[src/rtl/fifo_wr_arbiter_pkg.sv]
// fifo_wr_arbiter_pkg
//   Shared definitions for the SA-array write path: the FIFO entry layout
//   (addr, data) and the default downstream FIFO depth. Imported by the FIFO
//   and by fifo_wr_arbiter so both sides agree on entry format and depth.
package fifo_wr_arbiter_pkg;

  localparam int unsigned ADDR_W         = 8;
  localparam int unsigned DATA_W         = 16;
  localparam int unsigned DEF_FIFO_DEPTH = 8;

  typedef struct packed {
    logic [ADDR_W-1:0] addr;
    logic [DATA_W-1:0] data;
  } FIFO_ENTRY_t;

endpackage

[src/rtl/fifo_wr_arbiter_rr_picker.sv]
// fifo_wr_arbiter_rr_picker
//   Combinational round-robin picker: grants the first set bit of req at or
//   after ptr, wrapping modulo N. Shared with the read-side scheduler.
// Ports:
//   req   in  N   request vector
//   ptr   in  IW  search start index
//   grant out N   one-hot grant (all zero when req is zero)
//   idx   out IW  index of the granted bit (0 when req is zero)
module fifo_wr_arbiter_rr_picker #(
  parameter  int unsigned N  = 4,
  localparam int unsigned IW = (N > 1) ? $clog2(N) : 1
) (
  input  logic [N-1:0]  req,
  input  logic [IW-1:0] ptr,
  output logic [N-1:0]  grant,
  output logic [IW-1:0] idx
);

  always_comb begin
    logic        found;
    int unsigned cand;
    grant = '0;
    idx   = '0;
    found = 1'b0;
    cand  = 0;
    for (int unsigned off = 0; off < N; off++) begin
      cand = 32'(ptr) + off;
      cand = cand % N;
      if (!found && req[cand]) begin
        found       = 1'b1;
        grant[cand] = 1'b1;
        idx         = IW'(cand);
      end
    end
  end

endmodule

[src/rtl/fifo_wr_arbiter.sv]
// fifo_wr_arbiter
//   Round-robin write-side arbiter sharing one FIFO among NUM_REQ producers.
//   A requester keeps the grant for up to MAX_BURST consecutive beats. A
//   credit counter mirrors FIFO occupancy so the FIFO is never overfilled.
// Ports:
//   clk, rst      clock; synchronous active-high reset (shared with FIFO)
//   req_valid     per-requester beat valid
//   req_entry     per-requester beat (addr, data)
//   req_ready     per-requester accept, at most one bit high
//   fifo_wr_en    registered FIFO write enable
//   fifo_data_in  registered FIFO write data
//   fifo_rd_en    consumer read enable
//   fifo_empty    FIFO empty flag
//   credit_cnt    free FIFO slots not yet claimed
//   grant_id      index of the current grant holder (debug)
module fifo_wr_arbiter
  import fifo_wr_arbiter_pkg::*;
#(
  parameter  int unsigned NUM_REQ    = 4,
  parameter  int unsigned FIFO_DEPTH = DEF_FIFO_DEPTH,
  parameter  int unsigned MAX_BURST  = 4,
  localparam int unsigned IDX_W      = $clog2(NUM_REQ),
  localparam int unsigned CNT_W      = $clog2(FIFO_DEPTH + 1)
) (
  input  logic                      clk,
  input  logic                      rst,
  input  logic [NUM_REQ-1:0]        req_valid,
  input  FIFO_ENTRY_t [NUM_REQ-1:0] req_entry,
  output logic [NUM_REQ-1:0]        req_ready,
  output logic                      fifo_wr_en,
  output FIFO_ENTRY_t               fifo_data_in,
  input  logic                      fifo_rd_en,
  input  logic                      fifo_empty,
  output logic [CNT_W-1:0]          credit_cnt,
  output logic [IDX_W-1:0]          grant_id
);

  localparam int unsigned BEAT_W = $clog2(MAX_BURST + 1);

  typedef enum logic [0:0] {
    IDLE  = 1'b0,
    BURST = 1'b1
  } state_e;

  state_e             state_q, state_d;
  logic [IDX_W-1:0]   owner_q, owner_d;
  logic [BEAT_W-1:0]  beat_cnt_q, beat_cnt_d;
  logic [IDX_W-1:0]   rr_ptr_q, rr_ptr_d;
  logic [CNT_W-1:0]   credit_q, credit_d;
  logic               wr_en_q, wr_en_d;
  FIFO_ENTRY_t        data_q, data_d;

  logic [IDX_W-1:0]   pick_ptr;
  logic [NUM_REQ-1:0] pick_grant;
  logic [IDX_W-1:0]   pick_idx;
  logic [NUM_REQ-1:0] grant;
  logic [IDX_W-1:0]   gnt_idx;
  logic [IDX_W-1:0]   owner_next;
  logic               owner_hold;
  logic               accept;
  logic               pop;

  function automatic logic [IDX_W-1:0] idx_inc(input logic [IDX_W-1:0] i);
    return (i == IDX_W'(NUM_REQ - 1)) ? '0 : i + IDX_W'(1);
  endfunction

  assign owner_hold = (state_q == BURST) && req_valid[owner_q];
  assign owner_next = idx_inc(owner_q);

  // A burst whose owner dropped valid is released in the same cycle, so the
  // picker already searches from owner+1 while the registered state is BURST.
  assign pick_ptr = (state_q == BURST) ? owner_next : rr_ptr_q;

  fifo_wr_arbiter_rr_picker #(
    .N (NUM_REQ)
  ) u_rr_picker (
    .req   (req_valid),
    .ptr   (pick_ptr),
    .grant (pick_grant),
    .idx   (pick_idx)
  );

  always_comb begin
    grant   = pick_grant;
    gnt_idx = pick_idx;
    if (owner_hold) begin
      grant   = NUM_REQ'(1) << owner_q;
      gnt_idx = owner_q;
    end
  end

  // Ready uses only the registered credit, never the live pop.
  assign req_ready = grant & {NUM_REQ{credit_q != '0}};
  assign accept    = |(req_valid & req_ready);
  assign pop       = fifo_rd_en && !fifo_empty;

  always_comb begin
    state_d    = state_q;
    owner_d    = owner_q;
    beat_cnt_d = beat_cnt_q;
    rr_ptr_d   = rr_ptr_q;
    if (owner_hold) begin
      if (accept) begin
        beat_cnt_d = beat_cnt_q + BEAT_W'(1);
        if (beat_cnt_q + BEAT_W'(1) == BEAT_W'(MAX_BURST)) begin
          state_d  = IDLE;
          rr_ptr_d = owner_next;
        end
      end
    end else begin
      if (state_q == BURST) begin
        state_d  = IDLE;
        rr_ptr_d = owner_next;
      end
      if (accept) begin
        owner_d    = pick_idx;
        beat_cnt_d = BEAT_W'(1);
        if (MAX_BURST == 1) begin
          state_d  = IDLE;
          rr_ptr_d = idx_inc(pick_idx);
        end else begin
          state_d  = BURST;
        end
      end
    end
  end

  always_comb begin
    credit_d = credit_q;
    if (accept && !pop) begin
      credit_d = credit_q - CNT_W'(1);
    end else if (pop && !accept && credit_q != CNT_W'(FIFO_DEPTH)) begin
      credit_d = credit_q + CNT_W'(1);
    end
  end

  always_comb begin
    wr_en_d = accept;
    data_d  = accept ? req_entry[gnt_idx] : data_q;
  end

  always_ff @(posedge clk) begin
    if (rst) begin
      state_q    <= IDLE;
      owner_q    <= '0;
      beat_cnt_q <= '0;
      rr_ptr_q   <= '0;
      credit_q   <= CNT_W'(FIFO_DEPTH);
      wr_en_q    <= 1'b0;
      data_q     <= '0;
    end else begin
      state_q    <= state_d;
      owner_q    <= owner_d;
      beat_cnt_q <= beat_cnt_d;
      rr_ptr_q   <= rr_ptr_d;
      credit_q   <= credit_d;
      wr_en_q    <= wr_en_d;
      data_q     <= data_d;
    end
  end

  assign fifo_wr_en   = wr_en_q;
  assign fifo_data_in = data_q;
  assign credit_cnt   = credit_q;
  assign grant_id     = gnt_idx;

  // A pop while every slot is still unclaimed means the FIFO and this
  // counter disagree; the counter saturates instead of overflowing.
  a_no_pop_when_unclaimed : assert property (@(posedge clk) disable iff (rst)
    !(pop && !accept && credit_q == CNT_W'(FIFO_DEPTH)));

endmodule

[config.mk]
export PLATFORM = asap7
export DESIGN_NAME = fifo_wr_arbiter
export DESIGN_NICKNAME = d
export VERILOG_FILES = /design/src/rtl/fifo_wr_arbiter_pkg.sv /design/src/rtl/fifo_wr_arbiter_rr_picker.sv /design/src/rtl/fifo_wr_arbiter.sv
export SDC_FILE = /design/constraint.sdc
export NUM_CORES = 1
export LEC_CHECK = 0
export BUFFER_PORTS_ARGS = -buffer_cell BUFx2_ASAP7_75t_R
export CORE_MARGIN = 1
export CORE_UTILIZATION = 40
export CORNER = WC
export CTS_CLUSTER_DIAMETER = 10
export DETAILED_ROUTE_END_ITERATION = 6
export PLACE_DENSITY = 0.7
export SYNTH_ARGS = -nofsm -noshare
export SYNTH_HDL_FRONTEND = slang
export SYNTH_SLANG_ARGS = --single-unit
export TNS_END_PERCENT = 50
[constraint.sdc]
# times in ps, capacitances in fF
create_clock -name clk -period 664 [get_ports clk]
set_input_delay 0 -clock clk [delete_from_list [all_inputs] [get_ports clk]]
set_output_delay 0 -clock clk [all_outputs]
set_load 10 [all_outputs]
Word-level counts from Yosys, hierarchy flattened
Index checks and enable logic that the tools add are counted.
{"block": "word_totals", "ff_bits": 37, "latchBits": 0, "mem_bits_rw": 0, "mem_bits_ro": 0, "inputBits": 104, "mem_count": 0}
{"block": "classes", "add_sub_neg": 7, "n_mul": 0, "div_mod_pow": 0, "n_lt_le_gt_ge": 10, "n_eq_ne": 5, "shifts": 1, "muxes": 47, "bitwise": 6, "n_reduce_logical": 23}
{"cell": "binary-select mux 24 bit (select 2 bit)", "count": 1}
{"cell": "2-to-1 mux 4 bit", "count": 7}
{"cell": "2-to-1 mux 24 bit", "count": 1}
{"cell": "2-to-1 mux 2 bit", "count": 10}
{"cell": "less-than comparator 2 x 3 -> 1 bit (second input constant)", "count": 6}
{"cell": "2-to-1 mux 1 bit", "count": 16}
{"cell": "logical AND 1 bit", "count": 12}
{"cell": "OR 4 bit", "count": 3}
{"cell": "binary-select mux 1 bit (select 2 bit)", "count": 5}
{"cell": "2-to-1 mux 3 bit", "count": 3}
{"cell": "bitwise AND 4 bit", "count": 2}
{"cell": "demux 1 bit (select 2 bit)", "count": 4}
{"cell": ">= comparator 2 x 1 -> 1 bit (second input constant)", "count": 4}
{"cell": "logical NOT 1 bit", "count": 6}
{"cell": "adder 2 x 1 -> 2 bit (second input constant)", "count": 2}
{"cell": "adder 2 bit (second input constant)", "count": 2}
{"cell": "adder 4 x 1 -> 4 bit (second input constant)", "count": 1}
{"cell": "!= test 2 x 1 -> 1 bit (second input constant)", "count": 2}
{"cell": "!= test 4 bit (second input constant)", "count": 1}
{"cell": "AND reduction 2 bit", "count": 2}
{"cell": "nonzero test 4 bit", "count": 1}
{"cell": "OR reduction 4 bit", "count": 1}
{"cell": "<< shifter 1 x 2 -> 4 bit (first input constant)", "count": 1}
{"cell": "subtractor 4 x 1 -> 4 bit (second input constant)", "count": 1}
{"cell": "5 further kinds", "count": 5}

Depth between registers and ports, before layout
Gate-level depths: netlist (run 1).
{"block": "logic_depth", "word_depth": 24, "depth_mapped": 16}

Cells and area by module
From an unflattened synthesis (run 1), not the netlist that was laid out.
{"block": "unflattened", "cells_unflattened": 433, "hier_area_um2": 45.344}
{"mod": "fifo_wr_arbiter", "n_inst": 1, "cells_per_inst": 401, "area_each_um2": 42.340}
{"mod": "fifo_wr_arbiter_rr_picker", "n_inst": 1, "cells_per_inst": 32, "area_each_um2": 3.003}

Worst setup path after synthesis (run 1)
Ideal clock, no wire load.
{"block": "synth_path", "kind": "register to register", "from": "register state_q", "to": "register credit_q[2], in the netlist credit_cnt[2]", "arrival_ps": 701.1, "t_required_ps": 635.4, "path_slack_ps": -65.7, "path_stages_with_launch": 16, "n_path_buf": 2, "synth_period_minus_slack_ps": 729.7, "cell_sequence": "DFFHQNx1 > BUFx3 > OR3x1 > NAND2x1 > AND5x1 > NOR2x1 > AO21x1 > INVx2 > OA31x2 > BUFx3 > FAx1 > INVx1 > AO21x1 > AO31x2 > AND4x1 > AO21x1"}
{"block": "synth_between", "elab_chain_cells": 21, "word_cells_on_any_way": 59, "classes_between": "3 x add/sub; 8 x order compare; 26 x mux; 5 x bitwise; 17 x reduce/logical"}
{"element": "start, declared", "line_no": "fifo_wr_arbiter.sv:45", "rtl": "state_e state_q, state_d;"}
{"element": "start signal, assigned", "line_no": "fifo_wr_arbiter.sv:152", "rtl": "state_q <= state_d;"}
{"element": "parallel branches: the longest is 13 deep, another holds less-than comparator 2 x 3 -> 1 bit"}
{"element": "2-to-1 mux 4 bit *", "line_no": "fifo_wr_arbiter.sv:86", "rtl": "if (owner_hold) begin"}
{"element": "bitwise AND 4 bit *", "line_no": "fifo_wr_arbiter.sv:93", "rtl": "assign req_ready = grant & {NUM_REQ{credit_q != '0}};"}
{"element": "named net req_ready[3]", "line_no": "fifo_wr_arbiter.sv:29", "rtl": "output logic [NUM_REQ-1:0] req_ready,"}
{"element": "bitwise AND 4 bit *", "line_no": "fifo_wr_arbiter.sv:94", "rtl": "assign accept = |(req_valid & req_ready);"}
{"element": "OR reduction 4 bit *", "line_no": "fifo_wr_arbiter.sv:94"}
{"element": "logical NOT 1 bit", "line_no": "fifo_wr_arbiter.sv:132", "rtl": "end else if (pop && !accept && credit_q != CNT_W'(FIFO_DEPTH)) begin"}
{"element": "logical AND 1 bit (2 in series)", "line_no": "fifo_wr_arbiter.sv:132"}
{"element": "nonzero test 2 bit (no line)"}
{"element": "end signal, assigned", "line_no": "fifo_wr_arbiter.sv:148", "rtl": "credit_q <= CNT_W'(FIFO_DEPTH);"}
{"element": "end signal, assigned", "line_no": "fifo_wr_arbiter.sv:156", "rtl": "credit_q <= credit_d;"}
{"element": "end, declared", "line_no": "fifo_wr_arbiter.sv:49", "rtl": "logic [CNT_W-1:0] credit_q, credit_d;"}
Mark *: on every way through the listed nets, which the timed path passes. The select of a mux whose other input is x is not followed.
A chain may end at the register's enable or synchronous reset.

Worst setup path after layout (run 1)
{"block": "layout_path", "from": "register owner_q[0]", "to": "register credit_q[2], in the netlist credit_cnt[2]"}
{"block": "layout_between", "elab_chain_cells": 23, "word_cells_on_any_way": 65, "classes_between": "4 x add/sub; 8 x order compare; 1 x eq/ne; 1 x shift; 29 x mux; 5 x bitwise; 17 x reduce/logical"}
{"element": "start, declared", "line_no": "fifo_wr_arbiter.sv:46", "rtl": "logic [IDX_W-1:0] owner_q, owner_d;"}
{"element": "start signal, assigned", "line_no": "fifo_wr_arbiter.sv:153", "rtl": "owner_q <= owner_d;"}
{"element": "parallel branches: the longest is 15 deep, another holds less-than comparator 2 x 3 -> 1 bit"}
{"element": "2-to-1 mux 4 bit *", "line_no": "fifo_wr_arbiter.sv:86"}
{"element": "bitwise AND 4 bit *", "line_no": "fifo_wr_arbiter.sv:93"}
{"element": "bitwise AND 4 bit *", "line_no": "fifo_wr_arbiter.sv:94"}
{"element": "OR reduction 4 bit *", "line_no": "fifo_wr_arbiter.sv:94"}
{"element": "logical NOT 1 bit", "line_no": "fifo_wr_arbiter.sv:132"}
{"element": "logical AND 1 bit (2 in series)", "line_no": "fifo_wr_arbiter.sv:132"}
{"element": "nonzero test 2 bit (no line)"}
Every way passes the cells marked *. The select of a mux whose other input is x is not followed.

==> results.cfg, run 1 <==
[run_status]
outcome = finished, violations left
violations = hold timing

[placed_design]
dp_hpwl_um = 964
numPortBuffers = 138
gp_congestion = 0.568

[timing]
setup_tns_ps = 0
maxSlewHeadroom = 0.510
finClkSkew_ps = 5.94
whs_ps = -1.41
finalCritPeriodShare = 0.976
slew_viol_final = 0
worstMarginPinSlew_ps = 157
period_minus_slack_ps = 648
max_freq_ghz = 1.54
setup_viol = 0
hold_viol_final = 1
grt_setup_unrepaired = yes

[finish]
drive_gt1_frac = 0.514
area.growth.synth_to_final_pct = 29.8
fill_cells = 607
final_util = 0.529
antennaDiodeCount = 0
fin_nets = 682

[critical_path]
worstPathCellList = OR3x1, NAND2x1, AND5x1, NOR2x1, AO21x2, INVx4, OA31x2, FAx1, INVx1, AO21x1, AO31x2, AND4x1, AO21x1
crit_path_start = owner_q[0]$_SDFFE_PP0P_
slowest_delay_ps = 122
r2r-end = credit_cnt[2]$_SDFFE_PP0P_
cp.buffers_inverters = 2
crit_path_top_delay_cell = DFFHQNx1
crit_path_end_kind = flip-flop
worstPathMaxFanout = 6
critPathTopFamily = simple AND/OR/NAND/NOR gates
crit_type = reg2reg
cp.required_ps = 728
start_kind = flip-flop
reg2regPathDepth = 13
arrival_ps = 712
reg2reg_setup_slack_ps = 16
path_common_cell = AO21x1
rr_startpoint = owner_q[0]$_SDFFE_PP0P_

[synthesis]
ys_seq_area_frac = 0.226
synthArstFlopShare = 0
syn_area_um2 = 47.8
ys_warn_count = 1
syn_avg_cell_area_um2 = 0.115
syn_nets = 521
synth_cell_types = 40
synth_seq_cells = 37
synth_area_leaders = DFFHQNx1 23%, AO221x1 8.2%, AO22x1 6.6%, AO32x1 6.1%, AND2x2 6.0%
synth_top_area_share = 0.226
yosysTopAreaCell = DFFHQNx1
netlist_instances = 416
synthFlopType = DFFHQNx1

[routing]
antenna_left = 0
num_vias = 4502
drt-initial-drc-count = 121
remaining_drc_errors = 0
wl_per_cell_um = 1.93
vias_per_cell = 6.84
first_pass_iters = 4
drt-total-wl_mm = 1.27

[hold_path]
holdPathEnd = state_q$_SDFFE_PP0P_
hp-start = rst
hp-class = in2reg
worstHoldPathCells = 3

[global_route]
grt_pass1_wl_mm = 2.02
grt_use_m2 = 0.191
grt_overflow_total = 0
grt_usage = 0.0922
top_usage_layer = M2
grt_max_degree = 26
m4_usage = 0.0474
gr-usage-m3 = 0.185
grt_pass1_vias = 4350

[pwr]
leakagePower_nw = 700
vdd_drop_max_mv = 4.73
pwr_density_cell_nw_per_um2 = 9420

[run]
cap_violations = 0

[clock_tree]
htree_levels = 2
cts_tree = built
cts_made_buffers = 5
cts.sinks = 37
cts_buffer_depth = 2
path_clk_slew_ps = 39
cts-root-buf = BUFx4
insertion_delay_ps = 83

[die]
die_h_um = 12.9
core_um2 = 117
fp.dieArea_um2 = 167
num_io_pins = 139
num_rows = 40
chipWidth_um = 12.9
start_util = 0.408
[layout make-up]
class | instances | area, um2 | share of cell area
Sequential cell | 37 | 10.8 | 0.174
Tap cell | 80 | 2.33 | 0.0376
Timing Repair Buffer | 213 | 16.0 | 0.257
Multi-Input combinational cell | 275 | 29.8 | 0.480
Inverter | 45 | 2.08 | 0.0336
Clock buffer | 6 | 0.714 | 0.0115
Clock inverter | 2 | 0.394 | 0.00635
[Yosys cell counts, types with 2 or more instances]
master    number
INVx1         41
DFFHQNx1      37
AND2x2        33
AO21x1        33
NOR2x1        31
BUFx3         29
AO221x1       27
AO32x1        25
AO22x1        24
BUFx2         24
NAND2x1       15
OA21x2        12
OAI21x1        9
BUFx6f         7
OR2x2          7
OR3x1          7
AND3x1         6
AND4x1         6
OA211x2        6
AOI21x1        5
OR4x1          5
INVx2          4
AND2x4         2
AND5x1         2
AOI22x1        2
NOR3x1         2
OR4x2          2
[through the flow]
step	setup slack, ps	instances	hold slack (ps)	instance area [um2]	power, mW
after global routing	-5.63	658	3.18	62.0	0.607
after global placement	22.4	589	72.4	56.4	0.519
after detailed placement	20.0	589	71.2	56.4	0.522
final	15.7	658	-1.41	62.0	0.585
after floorplan	-15.3	416	41.0	48.0	0.514
after CTS	7.30	652	0.318	61.5	0.578
[sequential cells by signal, indices dropped and copies added (netlist names)]
| signal | count |
|---|---|
| credit_cnt | 4 |
| owner_q | 2 |
| rr_ptr_q | 2 |
| beat_cnt_q | 3 |
| fifo_data_in | 24 |
| state_q | 1 |
| fifo_wr_en | 1 |
[what timing repair did]
action	4_1_cts	5_1_grt
gates resized for setup	2	1
setup endpoints to repair	2	8
pin swaps	1	3
hold endpoints to repair	27	0
gates cloned	1	0
setup buffers	2	6
hold buffers	52	0
[routing by layer]
layer  part of all wire  up-vias  wire, um
M3                 0.47      344       599
M1                    -     1807         -
M4                 0.14       69       177
M5                0.048        0        61
M2                 0.34     2282       430
M6                    0        0         0
M7                    0        -         0
[cell usage in the layout (no fill, tap or decap), drive strengths merged, types with 2 or more instances in the layout]
| cell type | count |
|---|---|
| BUF | 219 |
| AO32 | 25 |
| AO21 | 34 |
| OR2 | 7 |
| NAND2 | 17 |
| AND3 | 7 |
| DFFHQN | 37 |
| AO22 | 25 |
| AOI22 | 2 |
| AND2 | 35 |
| OA211 | 6 |
| NOR2 | 32 |
| AOI21 | 5 |
| NOR3 | 2 |
| OA21 | 12 |
| INV | 46 |
| OR4 | 7 |
| AND4 | 6 |
| OAI21 | 9 |
| AO221 | 27 |
| OR3 | 7 |
| AND5 | 2 |
[how the worst max path moves through the flow]
| stage | end | slack (ps) | cells after the start |
|---|---|---|---|
| 6_report | credit_cnt[2]$_SDFFE_PP0P_ | 16 | 13 |
| 5_1_grt | credit_cnt[2]$_SDFFE_PP0P_ | -6 | 13 |
| 4_1_cts | credit_cnt[2]$_SDFFE_PP0P_ | 7 | 14 |
| 3_5_place_dp | credit_cnt[2]$_SDFFE_PP0P_ | 20 | 13 |
| 3_3_place_gp | credit_cnt[2]$_SDFFE_PP0P_ | 22 | 13 |
| 2_1_floorplan | credit_cnt[2]$_SDFFE_PP0P_ | -15 | 15 |
[tightest hold or removal path: cells and delay by family]
| kind | cells | cell delay, ps |
|---|---|---|
| buffers and inverters | 2 | 81 |
| AOI/OAI and AO/OA | 1 | 25 |
[report_power, final]
part           leakage (nW)  switching, mW  internal (mW)  total (mW)
clock                  15.4         0.0195         0.0170      0.0365
sequential              105         0.0165         0.0916       0.108
combinational           580          0.253          0.186       0.440
total                   700          0.289          0.295       0.585
[cell families after synthesis]
family / synth area share
xor+xnor: 0.00336
fa+ha+maj: 0.00427
compound gates: 0.372
simple gates: 0.241
buf+inv: 0.153
flops: 0.226
No activity file was read; power rests on OpenSTA's default activity.
==> run 2: changes to the inputs <==
--- a/config.mk
+++ b/config.mk
@@ -9,9 +9,11 @@
 export CORE_MARGIN = 1
 export CORE_UTILIZATION = 40
 export CORNER = WC
+export CTS_BUF_LIST = BUFx2_ASAP7_75t_R BUFx4_ASAP7_75t_R BUFx8_ASAP7_75t_R
 export CTS_CLUSTER_DIAMETER = 10
+export CTS_CLUSTER_SIZE = 30
 export DETAILED_ROUTE_END_ITERATION = 6
-export PLACE_DENSITY = 0.7
+export PLACE_DENSITY = 0.67
 export SYNTH_ARGS = -nofsm -noshare
 export SYNTH_HDL_FRONTEND = slang
 export SYNTH_SLANG_ARGS = --single-unit
==> constraint.sdc (replaced) <==
# times in ps, capacitances in fF
create_clock -name clk -period 640 [get_ports clk]
set_input_delay 0 -clock clk [delete_from_list [all_inputs] [get_ports clk]]
set_output_delay 0 -clock clk [all_outputs]
set_load 10 [all_outputs]
==> run 2 against run 1 <==
  * The flow finishes with violations (setup timing)
  * Final area increased by 0.19%
  * Final cell count increased by 0.46%
  * Flip-flop and latch count unchanged
==> results.cfg, run 2 (same netlist as run 1, synthesis figures left out) <==
[run_status]
outcome = finished, violations left
violations = setup timing

[finish]
fin_area_um2 = 62.1
largest_reg_flops = 24
antennaDiodeCount = 0
layout_common_cells = 208 x BUFx2, 41 x INVx1, 36 x DFFHQNx1, 33 x AND2x2, 32 x AO21x1
drive_gt1_frac = 0.522
final_cells = 661
final_util = 0.530
area.growth.synth_to_final_pct = 30.1
fin_nets = 685
mostFrequentLayoutCell = BUFx2

[routing]
antenna_left = 0
wl_m4_um = 177
remaining_drc_errors = 0
vias_per_cell = 6.91
num_vias = 4568
wl_m3_um = 618
drt-total-wl_mm = 1.31
dr.max_layer_used = M5
first_pass_iters = 4
drt-initial-drc-count = 139
wl_per_cell_um = 1.98
wl_m2_um = 444

[global_route]
grt_pass1_wl_mm = 2.10
grt_overflow_total = 0
grt_usage = 0.0968
grt_max_degree = 26
grt_pass1_vias = 4543

[timing]
setup_viol = 2
finClkSkew_ps = 4.63
slew_viol_final = 0
hold_viol_final = 0
maxSlewHeadroom = 0.371
finalCritPeriodShare = 1.01
final.setup.worst_slack_ps = -4.28
whs_ps = 6.73
worstMarginPinSlew_ps = 201
max_freq_ghz = 1.55
grt_setup_unrepaired = yes
period_minus_slack_ps = 644

[critical_path]
arrival_ps = 644
reg2reg_setup_slack_ps = -4
start_kind = flip-flop
crit_type = reg2out
crit_path_end_kind = primary output
cp.required_ps = 640
worstPathMaxFanout = 13

[die]
fp.dieArea_um2 = 167
core_um2 = 117
num_rows = 40
num_io_pins = 139
start_util = 0.408
chipWidth_um = 12.9
die_h_um = 12.9

[pwr]
power_frac_comb = 0.753
vdd_drop_max_mv = 5.66
netSwitchingPower_uw = 297
leakagePower_nw = 703
pwr-share-clk = 0.059
seqPwrFrac = 0.188
intPower_uw = 300
pwr_density_cell_nw_per_um2 = 9630
p_sw_frac = 0.497

[placed_design]
gp_congestion = 0.575
place_area_um2 = 56.9
placedCellCount = 596
dp_hpwl_um = 961
numPortBuffers = 138

[clock_tree]
cts-root-buf = BUFx4
insertion_delay_ps = 80
path_clk_slew_ps = 35
htree_levels = 2
cts_tree = built
cts_buffer_depth = 2
cts.sinks = 37
cts_made_buffers = 5

[run]
cap_violations = 0

[hold_path]
hp-class = in2reg
-- run 2: routing by layer --
metal | vias to the layer above | global-route usage
M4 | 76 | 0.0495
M1 | 1813 | -
M7 | - | 0
M3 | 340 | 0.197
M5 | 0 | 0.0335
M6 | 0 | 0
M2 | 2339 | 0.193
-- run 2: worst max-delay path, cell delays in order, from the launching register on --
cell and delay, ps:
DFFHQNx1 112, BUFx6f 44, XOR2x2 46, OA211x2 53, OA21x2 31, OA21x2 40, OR4x2 105, NAND2x2 68
BUFx4f 60
-- run 2: cell type report --
type,count,area [um2]
flip-flops and latches,37,10.8
well taps,80,2.33
clock inverters,1,0.0729
clock buffers,7,0.758
repair buffers,216,16.3
multi-input cells,275,29.8
inverters,45,2.08
fillers,630,55.1
-- run 2: power groups by stage --
stage	registers, mW	logic [mW]	clock network, mW
5_1_grt	0.114	0.471	0.0373
4_1_cts	0.113	0.449	0.0359
6_report	0.113	0.451	0.0351
3_3_place_gp	0.115	0.431	0
3_5_place_dp	0.115	0.433	0
2_1_floorplan	0.112	0.422	0
-- run 2: per-stage QoR --
stage / TNS (ps) / power [mW] / worst slack [ps]
4_1_cts: -2.93 / 0.598 / -2.93
2_1_floorplan: -39.3 / 0.533 / -39.3
6_report: -8.12 / 0.598 / -4.28
3_3_place_gp: 0 / 0.546 / 4.89
3_5_place_dp: -11.1 / 0.549 / -8.52
5_1_grt: -74.0 / 0.622 / -24.3
-- run 2: path summary, 6_finish.rpt --
check,startpoint,end,cells after the start
worst max-delay path,owner_q[1]$_SDFFE_PP0P_,grant_id[1],8
worst min-delay path,req_valid[0],owner_q[1]$_SDFFE_PP0P_,4
worst max register to register,owner_q[1]$_SDFFE_PP0P_,credit_cnt[2]$_SDFFE_PP0P_,14
worst min register to register,beat_cnt_q[1]$_SDFFE_PP0P_,beat_cnt_q[1]$_SDFFE_PP0P_,3
-- run 2: repair_timing --
action / in CTS / in global routing
setup endpoints to repair: 22 / 19
endpoints found under the hold margin: 25 / 1
hold buffers: 51 / 1
resized for setup: 5 / 3
setup buffers: 4 / 0
pin swaps: 8 / 1
cloned: 1 / 0
==> run 3: changes to the inputs <==
==> constraint.sdc (replaced) <==
# times in ps, capacitances in fF
create_clock -name clk -period 640 [get_ports clk]
set_input_delay 0 -clock clk [delete_from_list [all_inputs] [get_ports clk]]
set_output_delay 0 -clock clk [all_outputs]
set_load 5 [all_outputs]
==> run 3 against run 2 <==
  * Global-route usage decreased by 0.42 points
  * Flip-flop and latch count unchanged
  * Fmax increased by 2.1%
  * Final cell count grew 0.45%
  * Sequential power about the same
  * Wire length decreased by 0.99%
  * Clock-buffer cell count is 1 lower
  * Highest routed layer unchanged
  * Critical path depth unchanged
  * Worst setup slack better by 14 ps
  * Largest power group unchanged
  * The flow now finishes without violations
  * Via count grew 1.4%
  * Sequential share of layout area is essentially flat
==> results.cfg, run 3 (same netlist as run 1, synthesis figures left out) <==
[routing]
first_pass_iters = 4
wl_per_cell_um = 1.95
drt-total-wl_mm = 1.30
remaining_drc_errors = 0
antenna_left = 0
drt-initial-drc-count = 116
vias_per_cell = 6.97
num_vias = 4630

[timing]
worstMarginPinSlew_ps = 167
finClkSkew_ps = 5.03
grt_setup_unrepaired = yes
max_freq_ghz = 1.59
hold_viol_final = 0
finalCritPeriodShare = 0.986
slew_viol_final = 0
whs_ps = 0.945
period_minus_slack_ps = 631
final.setup.worst_slack_ps = 9.25
setup_viol = 0
maxSlewHeadroom = 0.478
setup_tns_ps = 0

[die]
fp.dieArea_um2 = 167
start_util = 0.408
num_rows = 40
die_h_um = 12.9
core_um2 = 117
chipWidth_um = 12.9
num_io_pins = 139

[pwr]
power_frac_comb = 0.743
pwr-share-clk = 0.058
netSwitchingPower_uw = 258
leakagePower_nw = 700
p_sw_frac = 0.460
pwr_density_cell_nw_per_um2 = 9040
seqPwrFrac = 0.198
intPower_uw = 302
vdd_drop_max_mv = 4.88
power.total_uw = 561

[finish]
drive_gt1_frac = 0.522
antennaDiodeCount = 0
fin_nets = 688
layout_common_cells = 213 x BUFx2, 41 x INVx1, 36 x DFFHQNx1, 33 x AND2x2, 32 x AO21x1
largest_reg_flops = 24
final_util = 0.529
fin_area_um2 = 62.0
final_cells = 664
mostFrequentLayoutCell = BUFx2
area.growth.synth_to_final_pct = 29.8

[clock_tree]
cts-root-buf = BUFx4
insertion_delay_ps = 80
cts_buffer_depth = 2
cts_tree = built
htree_levels = 2
cts_made_buffers = 5
cts.sinks = 37
path_clk_slew_ps = 36

[critical_path]
arrival_ps = 631
cp.required_ps = 640
start_kind = flip-flop
worstPathMaxFanout = 13
crit_path_end_kind = primary output
crit_type = reg2out

[global_route]
grt_max_degree = 32
grt_usage = 0.0926
grt_pass1_wl_mm = 2.03
grt_pass1_vias = 4465
grt_overflow_total = 0

[placed_design]
place_area_um2 = 56.5
numPortBuffers = 138
placedCellCount = 593
dp_slack_ps = 0.509
gp_congestion = 0.580
dp_hpwl_um = 953

[run]
cap_violations = 0

[hold_path]
hp-class = in2reg

[run_status]
outcome = finished clean
==> run 3: cell count changes in the layout (fill, tap and decap cells not counted) <==
| cell | previous run | this run |
|---|---|---|
| BUFx6f | 6 | 3 |
| INVx5 | 0 | 1 |
| INVx3 | 3 | 1 |
| INVx2 | 1 | 3 |
| NAND2x1 | 15 | 16 |
| BUFx8 | 1 | 0 |
| NAND2x2 | 2 | 1 |
| BUFx3 | 2 | 3 |
| BUFx2 | 208 | 213 |
==> run 3: cell type report <==
cell class,instances,area (um2)
Clock buffer,6,0.583
Timing Repair Buffer,219,16.3
Inverter,45,2.06
Fill cell,637,55.2
Tap cell,80,2.33
Multi-Input combinational cell,275,29.8
Clock inverter,2,0.175
Sequential cell,37,10.8
==> run 3: critical path, cell delays in order, from the launching register on <==
cell      delay, ps
DFFHQNx1         85
BUFx6f           38
AND2x4           30
AO21x2           46
AO22x2           58
BUFx2            58
OR4x2           106
NAND2x2          64
BUFx2            61
==> run 3: final timing paths <==
path                                                  from                         end  slack [ps]  cells after the start
worst min register to register  beat_cnt_q[1]$_SDFFE_PP0P_  beat_cnt_q[1]$_SDFFE_PP0P_         103                      3
worst max register to register        state_q$_SDFFE_PP0P_  credit_cnt[2]$_SDFFE_PP0P_          10                     14
worst min-delay path                          req_valid[1]     owner_q[1]$_SDFFE_PP0P_         0.9                      4
worst max-delay path               owner_q[1]$_SDFFE_PP0P_                 grant_id[1]           9                      8
==> run 3: timing repair <==
item | CTS | global route
hold buffers | 50 | 0
endpoints found under the hold margin | 26 | 0
setup buffers | 3 | 9
endpoints found under the setup margin | 2 | 15
gates resized for setup | 0 | 4
pin swaps | 1 | 12
gates cloned | 1 | 0
==> run 3: power by group through the flow <==
| stage | Combinational, mW | Sequential (mW) | Clock, mW |
|---|---|---|---|
| 2_1_floorplan | 0.378 | 0.112 | 0 |
| 3_3_place_gp | 0.380 | 0.115 | 0 |
| 3_5_place_dp | 0.382 | 0.115 | 0 |
| 4_1_cts | 0.406 | 0.111 | 0.0333 |
| 5_1_grt | 0.435 | 0.113 | 0.0346 |
| 6_report | 0.417 | 0.111 | 0.0328 |
==> run 3: routing by layer <==
metal	vias to the layer above	GRT usage	routed length, um
M4	75	0.0435	166
M2	2376	0.192	448
M1	1819	-	-
M5	0	0.0318	66
M6	0	0	0
M3	360	0.186	617
M7	-	0	0
